<file path="src/rtl/kalman_sched.sv">
// Scalar Kalman step scheduler: owns x/P (signed Q8.8) and sequences
// predict, gain and update through one shared external MUL/DIV unit.
//
// state  | meaning
// IDLE   | waiting for init or a measurement
// PRED   | P += Q (clamped to 0x7FFF)
// DIV    | K = (P << 8) / (P + R), capped at 255
// MUL_X  | dx = (z - x) * K
// UPD_X  | x += dx (saturating)
// MUL_P  | P = P * (1 - K)
// DONE   | est_valid pulse
module kalman_sched #(
  parameter int          W       = 16,
  parameter int          FRAC    = 8,
  parameter logic [15:0] P_RESET = 16'h0100
) (
  input  logic         clk,
  input  logic         rst_n,
  input  logic [W-1:0] cfg_q,
  input  logic [W-1:0] cfg_r,
  input  logic         init,
  input  logic [W-1:0] init_x,
  input  logic [W-1:0] init_p,
  input  logic         meas_valid,
  output logic         meas_ready,
  input  logic [W-1:0] meas_z,
  output logic         est_valid,
  output logic [W-1:0] est_x,
  output logic [W-1:0] est_p,
  output logic         busy,
  output logic         alu_req,
  output logic         alu_op,
  output logic [W-1:0] alu_a,
  output logic [W-1:0] alu_b,
  input  logic         alu_ack,
  input  logic [W-1:0] alu_y
);

  localparam logic [W-1:0] P_MAX = {1'b0, {(W-1){1'b1}}};
  localparam logic [W-1:0] S_MIN = {1'b1, {(W-1){1'b0}}};
  localparam logic [W-1:0] ONE   = W'(1) << FRAC;

  typedef enum logic [2:0] {
    S_IDLE, S_PRED, S_DIV, S_MUL_X, S_UPD_X, S_MUL_P, S_DONE
  } state_t;

  state_t         state, state_nxt;
  logic [W-1:0]   x_q, x_nxt, p_q, p_nxt, z_q, z_nxt, dx_q, dx_nxt;
  logic [FRAC-1:0] k_q, k_nxt, k_sat;
  logic [W-1:0]   q_u, r_u, p_pred, div_b, innov, x_sum, k_ext;

  // Signed W+1-bit value saturated to W bits.
  function automatic logic [W-1:0] sat_s(input logic [W:0] s);
    if (s[W] != s[W-1]) return s[W] ? S_MIN : P_MAX;
    return s[W-1:0];
  endfunction

  // Unsigned W+1-bit sum of two non-negative values clamped to P_MAX.
  function automatic logic [W-1:0] sat_u(input logic [W:0] u);
    if (u[W] || u[W-1]) return P_MAX;
    return u[W-1:0];
  endfunction

  assign q_u    = cfg_q & P_MAX;
  assign r_u    = cfg_r & P_MAX;
  assign p_pred = sat_u({1'b0, p_q} + {1'b0, q_u});
  assign div_b  = sat_u({1'b0, p_q} + {1'b0, r_u});
  assign innov  = sat_s({z_q[W-1], z_q} - {x_q[W-1], x_q});
  assign x_sum  = sat_s({x_q[W-1], x_q} + {dx_q[W-1], dx_q});
  assign k_ext  = {{(W-FRAC){1'b0}}, k_q};
  assign k_sat  = (|alu_y[W-1:FRAC]) ? '1 : alu_y[FRAC-1:0];

  always_ff @(posedge clk or negedge rst_n) begin
    if (!rst_n) begin
      state <= S_IDLE;
      x_q   <= '0;
      p_q   <= P_RESET;
      z_q   <= '0;
      dx_q  <= '0;
      k_q   <= '0;
    end else begin
      state <= state_nxt;
      x_q   <= x_nxt;
      p_q   <= p_nxt;
      z_q   <= z_nxt;
      dx_q  <= dx_nxt;
      k_q   <= k_nxt;
    end
  end

  always_comb begin
    state_nxt = state;
    x_nxt     = x_q;
    p_nxt     = p_q;
    z_nxt     = z_q;
    dx_nxt    = dx_q;
    k_nxt     = k_q;
    alu_req   = 1'b0;
    alu_op    = 1'b0;
    alu_a     = '0;
    alu_b     = '0;
    case (state)
      S_IDLE: begin
        if (init) begin
          x_nxt = init_x;
          p_nxt = init_p & P_MAX;
        end else if (meas_valid) begin
          z_nxt     = meas_z;
          state_nxt = S_PRED;
        end
      end
      S_PRED: begin
        p_nxt     = p_pred;
        state_nxt = S_DIV;
      end
      S_DIV: begin
        alu_op = 1'b1;
        alu_a  = p_q;
        alu_b  = div_b;
        // A zero denominator only happens with P=R=0; skip the ALU and use K=0.
        if (div_b == '0) begin
          k_nxt     = '0;
          state_nxt = S_MUL_X;
        end else begin
          alu_req = 1'b1;
          if (alu_ack) begin
            k_nxt     = k_sat;
            state_nxt = S_MUL_X;
          end
        end
      end
      S_MUL_X: begin
        alu_req = 1'b1;
        alu_a   = innov;
        alu_b   = k_ext;
        if (alu_ack) begin
          dx_nxt    = alu_y;
          state_nxt = S_UPD_X;
        end
      end
      S_UPD_X: begin
        x_nxt     = x_sum;
        state_nxt = S_MUL_P;
      end
      S_MUL_P: begin
        alu_req = 1'b1;
        alu_a   = p_q;
        alu_b   = ONE - k_ext;
        if (alu_ack) begin
          p_nxt     = alu_y[W-1] ? '0 : alu_y;
          state_nxt = S_DONE;
        end
      end
      S_DONE:  state_nxt = S_IDLE;
      default: state_nxt = S_IDLE;
    endcase
  end

  assign meas_ready = (state == S_IDLE);
  assign busy       = (state != S_IDLE);
  assign est_valid  = (state == S_DONE);
  assign est_x      = x_q;
  assign est_p      = p_q;

endmodule

</file>
<file path="config.mk">
export PLATFORM = asap7
export DESIGN_NAME = kalman_sched
export DESIGN_NICKNAME = d
export VERILOG_FILES = /design/src/rtl/kalman_sched.sv
export SDC_FILE = /design/constraint.sdc
export NUM_CORES = 1
export LEC_CHECK = 0
export BUFFER_PORTS_ARGS = -buffer_cell BUFx2_ASAP7_75t_R
export CELL_PAD_IN_SITES_DETAIL_PLACEMENT = 1
export CELL_PAD_IN_SITES_GLOBAL_PLACEMENT = 2
export CORE_MARGIN = 1.2
export CORE_UTILIZATION = 30
export CORNER = BC
export CTS_CLUSTER_SIZE = 40
export DETAILED_ROUTE_END_ITERATION = 10
export MAX_ROUTING_LAYER = M5
export PLACE_DENSITY = 0.78
export SYNTH_ARGS = -nofsm -noshare
export SYNTH_HDL_FRONTEND = slang
export SYNTH_SLANG_ARGS = --single-unit
</file>
<file path="constraint.sdc">
# times in ps, capacitances in fF
create_clock -name clk -period 515 [get_ports clk]
set_input_delay 51.5 -clock clk [delete_from_list [all_inputs] [get_ports clk]]
set_output_delay 51.5 -clock clk [all_outputs]
set_load 1 [all_outputs]
</file>
==> results.py, run 1 <==
metrics = {
    "yosys": {
        "yosys_register_bits": 74,
        "ys.flop_type": "DFFASRHQNx1",
        "yosys_warnings": 1,
        "yosysSeqAreaShare_pct": 24.6,
        "synth_cell_types": 45,
        "syn_avg_cell_area_um2": 0.128,
        "syn_area_um2": 114,
        "netlist_instances": 891,
        "synthArstFlopShare_pct": 100,
    },
    "detailed_routing": {
        "wl_m4_um": 232,
        "wl_mm": 3.44,
        "drt_pass1_iterations": 4,
        "ant_nets": 0,
        "drc": 0,
        "viasPerCell": 7.37,
        "vias": 9457,
        "wl_m3_mm": 1.62,
        "first_iter_violations": 268,
        "wl_per_cell_um": 2.68,
        "m2_length_mm": 1.43,
    },
    "placed_design": {
        "io_buffers": 164,
        "globalplace.congestion": 0.618,
        "place_inst": 1243,
        "hpwl_mm": 2.79,
    },
    "final_layout": {
        "layout_common_cells": "BUFx2 (150), AO21x1 (90), INVx1 (78)",
        "final_common_cell": "BUFx2",
        "layout-drive-gt1-share_pct": 48.6,
        "fin_cells": 1283,
        "antennaDiodeCount": 0,
        "nets": 1243,
        "syn2layout_area_growth_pct": 19.8,
    },
    "clock_tree": {
        "cts_hold_buffers": 0,
        "cts-root-buf": "BUFx4",
        "cts_max_level": 3,
        "clk_latency_ps": 51,
        "path_clk_slew_ps": 24,
        "cts_tree": "built",
        "cts_buffer_depth": 2,
        "numClockSinks": 74,
        "cts_made_buffers": 9,
    },
    "die": {
        "die_h_um": 21.9,
        "core-area_um2": 373,
        "initial_core_util_pct": 30.6,
        "io_pins": 170,
        "die-area_um2": 479,
        "die_w_um": 21.9,
        "rows": 71,
    },
    "setup_path": {
        "cp_num_buf_inv": 4,
        "arrival_ps": 471,
        "cp_top_family": "compound AO/OA/AOI/OAI gates",
        "cpPeakStageDelay_ps": 56,
        "cp-endpoint": "alu_a[14]",
        "crit_required_ps": 464,
        "cp.depth": 19,
        "worstReg2RegEnd": "est_x[11]",
        "worstSetupEndpointType": "primary output",
        "crit_slowest_cell": "DFFASRHQNx1",
        "critPathMaxFanout": 6,
        "start_kind": "register",
        "crit_start": "est_x[4]",
        "crit_chain": "INVx2 -> AO221x1 -> AO21x1 -> AND5x1 -> OR3x1 -> MAJx2 -> OAI21x1 -> MAJx2 -> OA211x2 -> OA211x2 -> NOR2x2 -> FAx1 -> BUFx3 -> OA21x2 -> AND4x1 -> INVx1 -> AOI21x1 -> OR3x1 -> BUFx3",
        "timing.rr.start": "est_x[4]",
        "reg2reg_slack_ps": 16,
        "worst-setup-path-type": "register to primary output",
        "worst_r2r_path_depth": 21,
    },
    "timing": {
        "rsz0062_at_grt": "true",
        "hold_ws_ps": 10.5,
        "finalHoldViolations": 0,
        "fin_ws_ps": -7.23,
        "fin_crit_ps": 522,
        "maxSlewViolCount": 0,
        "worst_pin_slew_ps": 206,
        "max_freq_ghz": 1.91,
        "setup_viol_count_final": 5,
        "worst_clock_skew_ps": 4.55,
        "fin_crit_sh_pct": 101,
        "maxSlewHeadroom_pct": 35.5,
    },
    "pwr": {
        "ir_drop_mv": 4.12,
        "power.leakage_uw": 0.0800,
        "power.density_nw_per_um2": 24300,
    },
    "outcome": {
        "status": "finished with violations",
        "violations": "setup timing",
    },
    "hold_path": {
        "hold_class": "input pin to register",
    },
    "global_routing": {
        "grt_pass1_vias": 8813,
        "grt_usage_pct": 11.0,
        "grt_max_degree": 49,
        "grt_pass1_wl_mm": 5.05,
        "overflow": 0,
    },
    "job": {
        "cap_violations": 0,
    },
}
==> through the flow <==
stage | total power (uW) | TNS, ps | instance area [um^2] | worst slack [ps] | util [%]
floorplan | 2570 | 0 | 117 | 53.7 | -
global placement | 3010 | 0 | 131 | 20.1 | 35.3
detailed placement | 3020 | 0 | 131 | 16.8 | 35.3
CTS | 3260 | -121 | 135 | -12.8 | 36.3
global route | 3460 | -253 | 136 | -26.7 | 36.6
finish | 3320 | -19.1 | 136 | -7.23 | 36.6
==> routing by layer <==
metal | part of all wire, % | track usage (%)
M4 | 6.7 | 1.67
M2 | 42 | 20.1
M3 | 47 | 16.8
M7 | 0 | -
M6 | 0 | -
M5 | 4.4 | 2.48
==> how the worst min path moves through the flow <==
| stage | startpoint | endpoint | slack [ps] | depth (start not counted) |
|---|---|---|---|---|
| 5_1_grt | meas_z[2] | z_q[2] | 8 | 2 |
| 6_report | meas_z[3] | z_q[3] | 10 | 2 |
| 3_3_place_gp | est_x[0] | est_x[0] | 43 | 1 |
| 3_5_place_dp | est_x[0] | est_x[0] | 44 | 1 |
| 4_1_cts | meas_z[0] | z_q[0] | 9 | 2 |
| 2_1_floorplan | rst_n | est_p[8] | 26 | 0 |
==> Yosys cell counts, types with 2 or more instances <==
master | number | share of area [%]
XNOR2x2 | 57 | 8.0
XOR2x2 | 31 | 4.4
OR5x1 | 4 | 0.41
OR4x1 | 6 | 0.54
OR2x2 | 40 | 3.1
AOI21x1 | 14 | 1.4
FAx1 | 6 | 1.1
OR3x1 | 16 | 1.2
AND3x1 | 28 | 2.2
AO221x1 | 46 | 5.9
AO22x1 | 15 | 1.7
OA211x2 | 20 | 2.0
NOR2x1 | 50 | 3.8
INVx2 | 10 | 0.51
AND2x2 | 44 | 3.4
INVx1 | 79 | 3.0
AOI22x1 | 7 | 0.90
OAI21x1 | 11 | 1.1
DFFASRHQNx1 | 74 | 25
AO211x2 | 2 | 0.41
OA21x2 | 50 | 4.5
OA31x2 | 2 | 0.38
AO21x1 | 91 | 7.0
AO31x2 | 4 | 0.82
AO21x2 | 2 | 0.18
MAJx2 | 35 | 4.0
BUFx2 | 46 | 2.9
NAND2x1 | 42 | 3.2
AOI221x1 | 7 | 1.3
AO32x1 | 13 | 1.3
OA22x2 | 21 | 2.7
AND4x1 | 2 | 0.18
AND5x1 | 4 | 0.41
==> sequential cells by signal (all words and copies together) (netlist names) <==
name   cells
dx_q      16
est_p     15
est_x     16
k_q        8
state      3
z_q       16
==> cell type report <==
cell class	count	area (um^2)
Fill cell	2310	236
Multi-Input combinational cell	676	78.1
Sequential cell	74	28.1
Timing Repair Buffer	207	16.1
Inverter	92	4.33
Tap cell	142	4.14
Tie cell	76	3.32
Clock inverter	7	1.46
Clock buffer	9	0.919
==> what timing repair did <==
item	CTS	global route
gates cloned	1	0
resized for setup	6	18
hold endpoints to repair	0	0
setup endpoints to repair	15	22
setup buffers	14	9
pin swaps	9	5
==> cell families after synthesis <==
| group | share of synthesized area (%) |
|---|---|
| AOI/OAI and AO/OA | 32.4 |
| xor gates and xnor gates | 12.4 |
| adders and majority gates | 5.11 |
| buffers and inverters | 6.94 |
| DFF | 24.6 |
| other | 0.0768 |
| and+or+nand+nor | 18.4 |
==> report_power, final <==
part / internal [uW] / switching [uW]
registers: 387 / 182
logic: 1460 / 1130
clock network: 55.9 / 105
total: 1910 / 1420
No activity file was read; power rests on OpenSTA's default activity.
==> run 2, diff against run 1 <==
- PLACE_DENSITY: 0.78 -> 0.81
- clock period: 515 -> 460 ps (I/O delays scaled with it)
==> results.py, run 2 (synthesis results as in run 1) <==
metrics = {
    "setup_path": {
        "crit_slowest_cell": "DFFASRHQNx1",
        "worstSetupEndpointType": "primary output",
        "timing.rr.start": "est_x[4]",
        "worst_r2r_path_depth": 22,
        "cp_common_cell": "BUFx3",
        "reg2reg_slack_ps": -30,
        "arrival_ps": 458,
        "crit_required_ps": 414,
        "cp_num_buf_inv": 5,
        "start_kind": "register",
        "crit_chain": "INVx2 -> AO221x1 -> AO21x1 -> AND5x1 -> OR3x1 -> MAJx2 -> OAI21x1 -> MAJx2 -> OA211x2 -> OA211x2 -> NOR2x2 -> FAx1 -> BUFx3 -> OA21x2 -> BUFx3 -> AO221x1 -> INVx1 -> OAI21x1 -> BUFx3",
        "worst-setup-path-type": "register to primary output",
        "critPathMaxFanout": 5,
        "worstReg2RegEnd": "est_x[6]",
        "cpPeakStageDelay_ps": 53,
        "cp_top_family": "compound AO/OA/AOI/OAI gates",
    },
    "clock_tree": {
        "cts_buffer_depth": 2,
        "path_clk_slew_ps": 23,
        "cts-root-buf": "BUFx4",
        "numClockSinks": 74,
        "cts_hold_buffers": 0,
        "cts_max_level": 3,
        "cts_made_buffers": 9,
        "cts_tree": "built",
        "clk_latency_ps": 50,
    },
    "timing": {
        "worst_pin_slew_ps": 204,
        "max_freq_ghz": 1.98,
        "maxSlewViolCount": 0,
        "fin_crit_ps": 504,
        "fin_setup_tns_ps": -873,
        "maxSlewHeadroom_pct": 36.3,
        "hold_ws_ps": 4.57,
        "finalHoldViolations": 0,
        "worst_clock_skew_ps": 3.94,
        "fin_crit_sh_pct": 110,
        "rsz0062_at_grt": "true",
        "setup_viol_count_final": 30,
        "fin_ws_ps": -44.0,
    },
    "hold_path": {
        "hold_depth": 2,
        "worst_hold_path.endpoint": "z_q[4]",
        "hold_class": "input pin to register",
        "min_from": "meas_z[4]",
    },
    "die": {
        "die_h_um": 21.9,
        "io_pins": 170,
        "die-area_um2": 479,
        "rows": 71,
        "die_w_um": 21.9,
        "core-area_um2": 373,
        "initial_core_util_pct": 30.6,
    },
    "detailed_routing": {
        "vias": 9670,
        "drt_pass1_iterations": 4,
        "wl_per_cell_um": 2.63,
        "ant_nets": 0,
        "viasPerCell": 7.29,
        "drc": 0,
        "first_iter_violations": 278,
        "wl_mm": 3.49,
    },
    "final_layout": {
        "nets": 1286,
        "final_util_pct": 37.8,
        "layout-drive-gt1-share_pct": 51.0,
        "layout_common_cells": "BUFx2 (147), BUFx3 (91), AO21x1 (90)",
        "fillers": 2342,
        "fin_cells": 1326,
        "antennaDiodeCount": 0,
        "syn2layout_area_growth_pct": 23.6,
        "final_common_cell": "BUFx2",
    },
    "job": {
        "cap_violations": 0,
    },
    "pwr": {
        "power.density_nw_per_um2": 27300,
        "power.leakage_uw": 0.0849,
        "ir_drop_mv": 5.43,
    },
    "outcome": {
        "status": "finished with violations",
        "violations": "setup timing",
    },
    "placed_design": {
        "place_inst": 1279,
        "io_buffers": 164,
        "globalplace.congestion": 0.636,
        "place_ws_ps": -15.2,
        "hpwl_mm": 2.83,
    },
    "global_routing": {
        "grt_usage_pct": 11.1,
        "grt_max_degree": 53,
        "grt_pass1_vias": 9003,
        "grt_pass1_wl_mm": 5.16,
        "overflow": 0,
    },
}
## run 2: cell count changes in the layout (fill, tap and decap cells not counted), moves of 3 or more
cell    previous run  this run
AND2x2            44        41
INVx2             11        14
BUFx2            150       147
INVx1             78        75
BUFx3             54        91
AND2x4             0         3
BUFx6f             3        13
## run 2: per-stage QoR
stage               power (uW)  cell area, um^2
floorplan                 2870              117
global placement          3480              135
detailed placement        3500              135
CTS                       3820              140
global route              4000              141
finish                    3840              141
## run 2: report_power, final
group | switching [uW] | internal [uW] | leakage [uW]
Combinational | 1300 | 1750 | 0.0748
Sequential | 192 | 433 | 0.00880
Clock | 110 | 60.2 | 0.00128
## run 2: what timing repair did
action,in CTS,in global routing
resized for setup,36,15
gates cloned,1,0
endpoints found under the setup margin,31,32
setup buffers,28,6
endpoints found under the hold margin,0,0
pin swaps,33,20
## run 2: layout make-up
type	count	area, um^2	share of cell area (%)
Clock buffer	9	0.919	0.652
Clock inverter	7	1.17	0.828
Inverter	92	4.37	3.11
Tie cell	76	3.32	2.36
Sequential cell	74	28.1	19.9
Multi-Input combinational cell	675	78.3	55.6
Timing Repair Buffer	251	20.6	14.6
Tap cell	142	4.14	2.94
## run 2: how the worst max path moves through the flow
stage                     slack, ps   endpoint  startpoint  depth (start not counted)
final                           -44  alu_a[13]    est_x[4]                         19
after global routing            -66  alu_a[14]    est_x[4]                         19
after CTS                       -49  alu_a[14]    est_x[4]                         19
after detailed placement        -15   est_x[3]    est_x[4]                         19
after global placement          -10   est_x[1]    est_x[4]                         18
after floorplan                 0.6  est_x[10]     dx_q[6]                         19
## run 2: worst reg2reg max path, stage by stage (launching register included)
cell and delay, ps:
DFFASRHQNx1 54, BUFx3 20, BUFx3 13, BUFx6f 12, AND2x4 14, AO221x1 24, OA222x2 23, OR2x2 20
MAJx2 23, OA31x2 18, AO221x1 22, OA211x2 28, MAJx2 21, MAJx2 21, INVx2 7, FAx1 40
BUFx3 21, NOR2x2 10, AO21x2 26, BUFx6f 17, AO21x1 19, OA21x2 18, OA22x2 18
## run 2: routing by layer
metal	routed length [um]	up-vias	share of wire [%]	track usage [%]
M1	-	3664	-	-
M2	1440	5435	41	20.2
M3	1670	464	48	17.2
M4	241	107	6.9	1.88
M5	131	0	3.8	2.36
M6	0	0	0	-
M7	0	-	0	-
==> run 3, diff against run 2 <==
- CORE_MARGIN: 1.2 -> 3
==> results.py, run 3 (synthesis results as in run 1) <==
metrics = {
    "global_routing": {
        "grt_pass1_vias": 9064,
        "grt_usage_pct": 8.83,
        "grt_max_degree": 56,
        "grt_pass1_wl_mm": 5.45,
        "overflow": 0,
    },
    "timing": {
        "maxSlewViolCount": 0,
        "fin_crit_ps": 503,
        "rsz0062_at_grt": "true",
        "worst_clock_skew_ps": 4.07,
        "hold_ws_ps": 6.73,
        "fin_crit_sh_pct": 109,
        "setup_viol_count_final": 21,
        "max_freq_ghz": 1.99,
        "worst_pin_slew_ps": 227,
        "finalHoldViolations": 0,
        "fin_ws_ps": -43.4,
        "maxSlewHeadroom_pct": 29.1,
    },
    "pwr": {
        "seq_power_share_pct": 16.5,
        "power.leakage_uw": 0.0839,
        "internal_power_uw": 2230,
        "sw_frac_of_total_pct": 42.0,
        "power.density_nw_per_um2": 27600,
        "ir_drop_mv": 4.53,
        "switchingPower_uw": 1620,
        "clock_power_share_pct": 4.4,
        "pwr-share-comb_pct": 79.1,
    },
    "outcome": {
        "status": "finished with violations",
        "violations": "setup timing",
    },
    "detailed_routing": {
        "vias": 9732,
        "wl_m3_mm": 1.71,
        "wl_m4_um": 401,
        "wl_mm": 3.82,
        "ant_nets": 0,
        "drc": 0,
        "viasPerCell": 7.37,
        "wl_per_cell_um": 2.89,
        "m2_length_mm": 1.47,
        "first_iter_violations": 214,
        "drt_pass1_iterations": 6,
    },
    "clock_tree": {
        "cts_tree": "built",
        "cts_made_buffers": 9,
        "clk_latency_ps": 50,
        "path_clk_slew_ps": 21,
        "cts_buffer_depth": 2,
        "cts-root-buf": "BUFx4",
        "numClockSinks": 74,
        "cts_max_level": 3,
        "cts_hold_buffers": 0,
    },
    "hold_path": {
        "min_from": "meas_z[4]",
        "hold_depth": 2,
        "worst_hold_path.endpoint": "z_q[4]",
        "hold_class": "input pin to register",
    },
    "final_layout": {
        "nets": 1281,
        "multi_input_area_um2": 78.3,
        "antennaDiodeCount": 0,
        "layout_common_cells": "BUFx2 (150), AO21x1 (90), BUFx3 (87)",
        "layout-drive-gt1-share_pct": 50.6,
        "final-seq-area_um2": 28.1,
        "final_common_cell": "BUFx2",
        "syn2layout_area_growth_pct": 22.7,
        "fillers": 2329,
    },
    "job": {
        "cap_violations": 0,
    },
    "die": {
        "initial_core_util_pct": 30.6,
        "core-area_um2": 373,
        "die_h_um": 25.5,
        "rows": 71,
        "die_w_um": 25.5,
        "io_pins": 170,
        "die-area_um2": 649,
    },
    "setup_path": {
        "timing.rr.start": "est_x[4]",
        "worstSetupEndpointType": "primary output",
        "start_kind": "register",
        "worst_r2r_path_depth": 21,
        "worstReg2RegEnd": "est_x[6]",
        "reg2reg_slack_ps": -6,
        "crit_required_ps": 414,
        "arrival_ps": 457,
        "critPathMaxFanout": 5,
        "worst-setup-path-type": "register to primary output",
    },
    "placed_design": {
        "globalplace.congestion": 0.653,
        "io_buffers": 164,
        "hpwl_mm": 3.17,
        "place_ws_ps": 2.74,
    },
}
-- run 3: through the flow --
stage / util, % / instance area (um^2) / setup TNS (ps) / total power (uW) / cells
5_1_grt: 37.5 / 140 / -958 / 4020 / 1321
4_1_cts: 37.0 / 138 / -631 / 3790 / 1307
6_report: 37.5 / 140 / -574 / 3850 / 1321
2_1_floorplan: - / 117 / 0 / 2870 / 965
3_5_place_dp: 36.0 / 134 / 0 / 3510 / 1272
3_3_place_gp: 36.0 / 134 / 0 / 3490 / 1272
-- run 3: repair_timing --
item,4_1_cts,5_1_grt
setup buffers,17,16
cloned,2,0
gates resized for setup,20,25
endpoints found under the setup margin,22,31
hold endpoints to repair,0,0
pin swaps,12,21
-- run 3: final cells by class --
| cell class | instances | area share, % |
|---|---|---|
| Multi-Input combinational cell | 675 | 56.0 |
| Sequential cell | 74 | 20.1 |
| Timing Repair Buffer | 246 | 14.2 |
| Inverter | 92 | 3.12 |
| Tap cell | 142 | 2.96 |
| Tie cell | 76 | 2.38 |
| Clock buffer | 10 | 0.783 |
| Clock inverter | 6 | 0.417 |
-- run 3: worst max-delay path, stage by stage (launching register included) --
cell and delay [ps]:
DFFASRHQNx1 56, INVx2 16, OA211x2 24, OAI21x1 11, AND5x1 17, OR3x1 24, MAJx2 23, OAI21x1 13
MAJx2 20, OA211x2 21, OA211x2 22, NOR2x2 9, FAx1 38, BUFx3 19, BUFx3 13, AND3x4 19
AO221x1 24, OR3x1 21, BUFx3 14
-- run 3: layer usage --
metal	vias up	part of all wire, %	track usage (%)
M7	-	0	-
M1	3655	-	-
M4	110	11	2.61
M3	471	45	12.9
M2	5496	39	14.9
M6	0	0	-
M5	0	6.1	2.78
-- run 3: worst max-delay path by stage --
stage | startpoint | end | slack [ps] | cells past startpoint
2_1_floorplan | dx_q[6] | est_x[10] | 0.6 | 19
3_3_place_gp | est_x[3] | est_x[5] | 6 | 19
3_5_place_dp | est_x[1] | alu_a[14] | 3 | 18
4_1_cts | est_x[4] | alu_a[14] | -45 | 19
5_1_grt | z_q[4] | alu_a[14] | -63 | 19
6_report | z_q[4] | alu_a[14] | -43 | 18
-- run 3: power by group through the flow --
stage               clock, uW  sequential, uW  combinational, uW
floorplan                   0             572               2300
global placement            0             640               2850
detailed placement          0             642               2870
CTS                       172             634               2980
global route              180             649               3190
finish                    170             635               3050
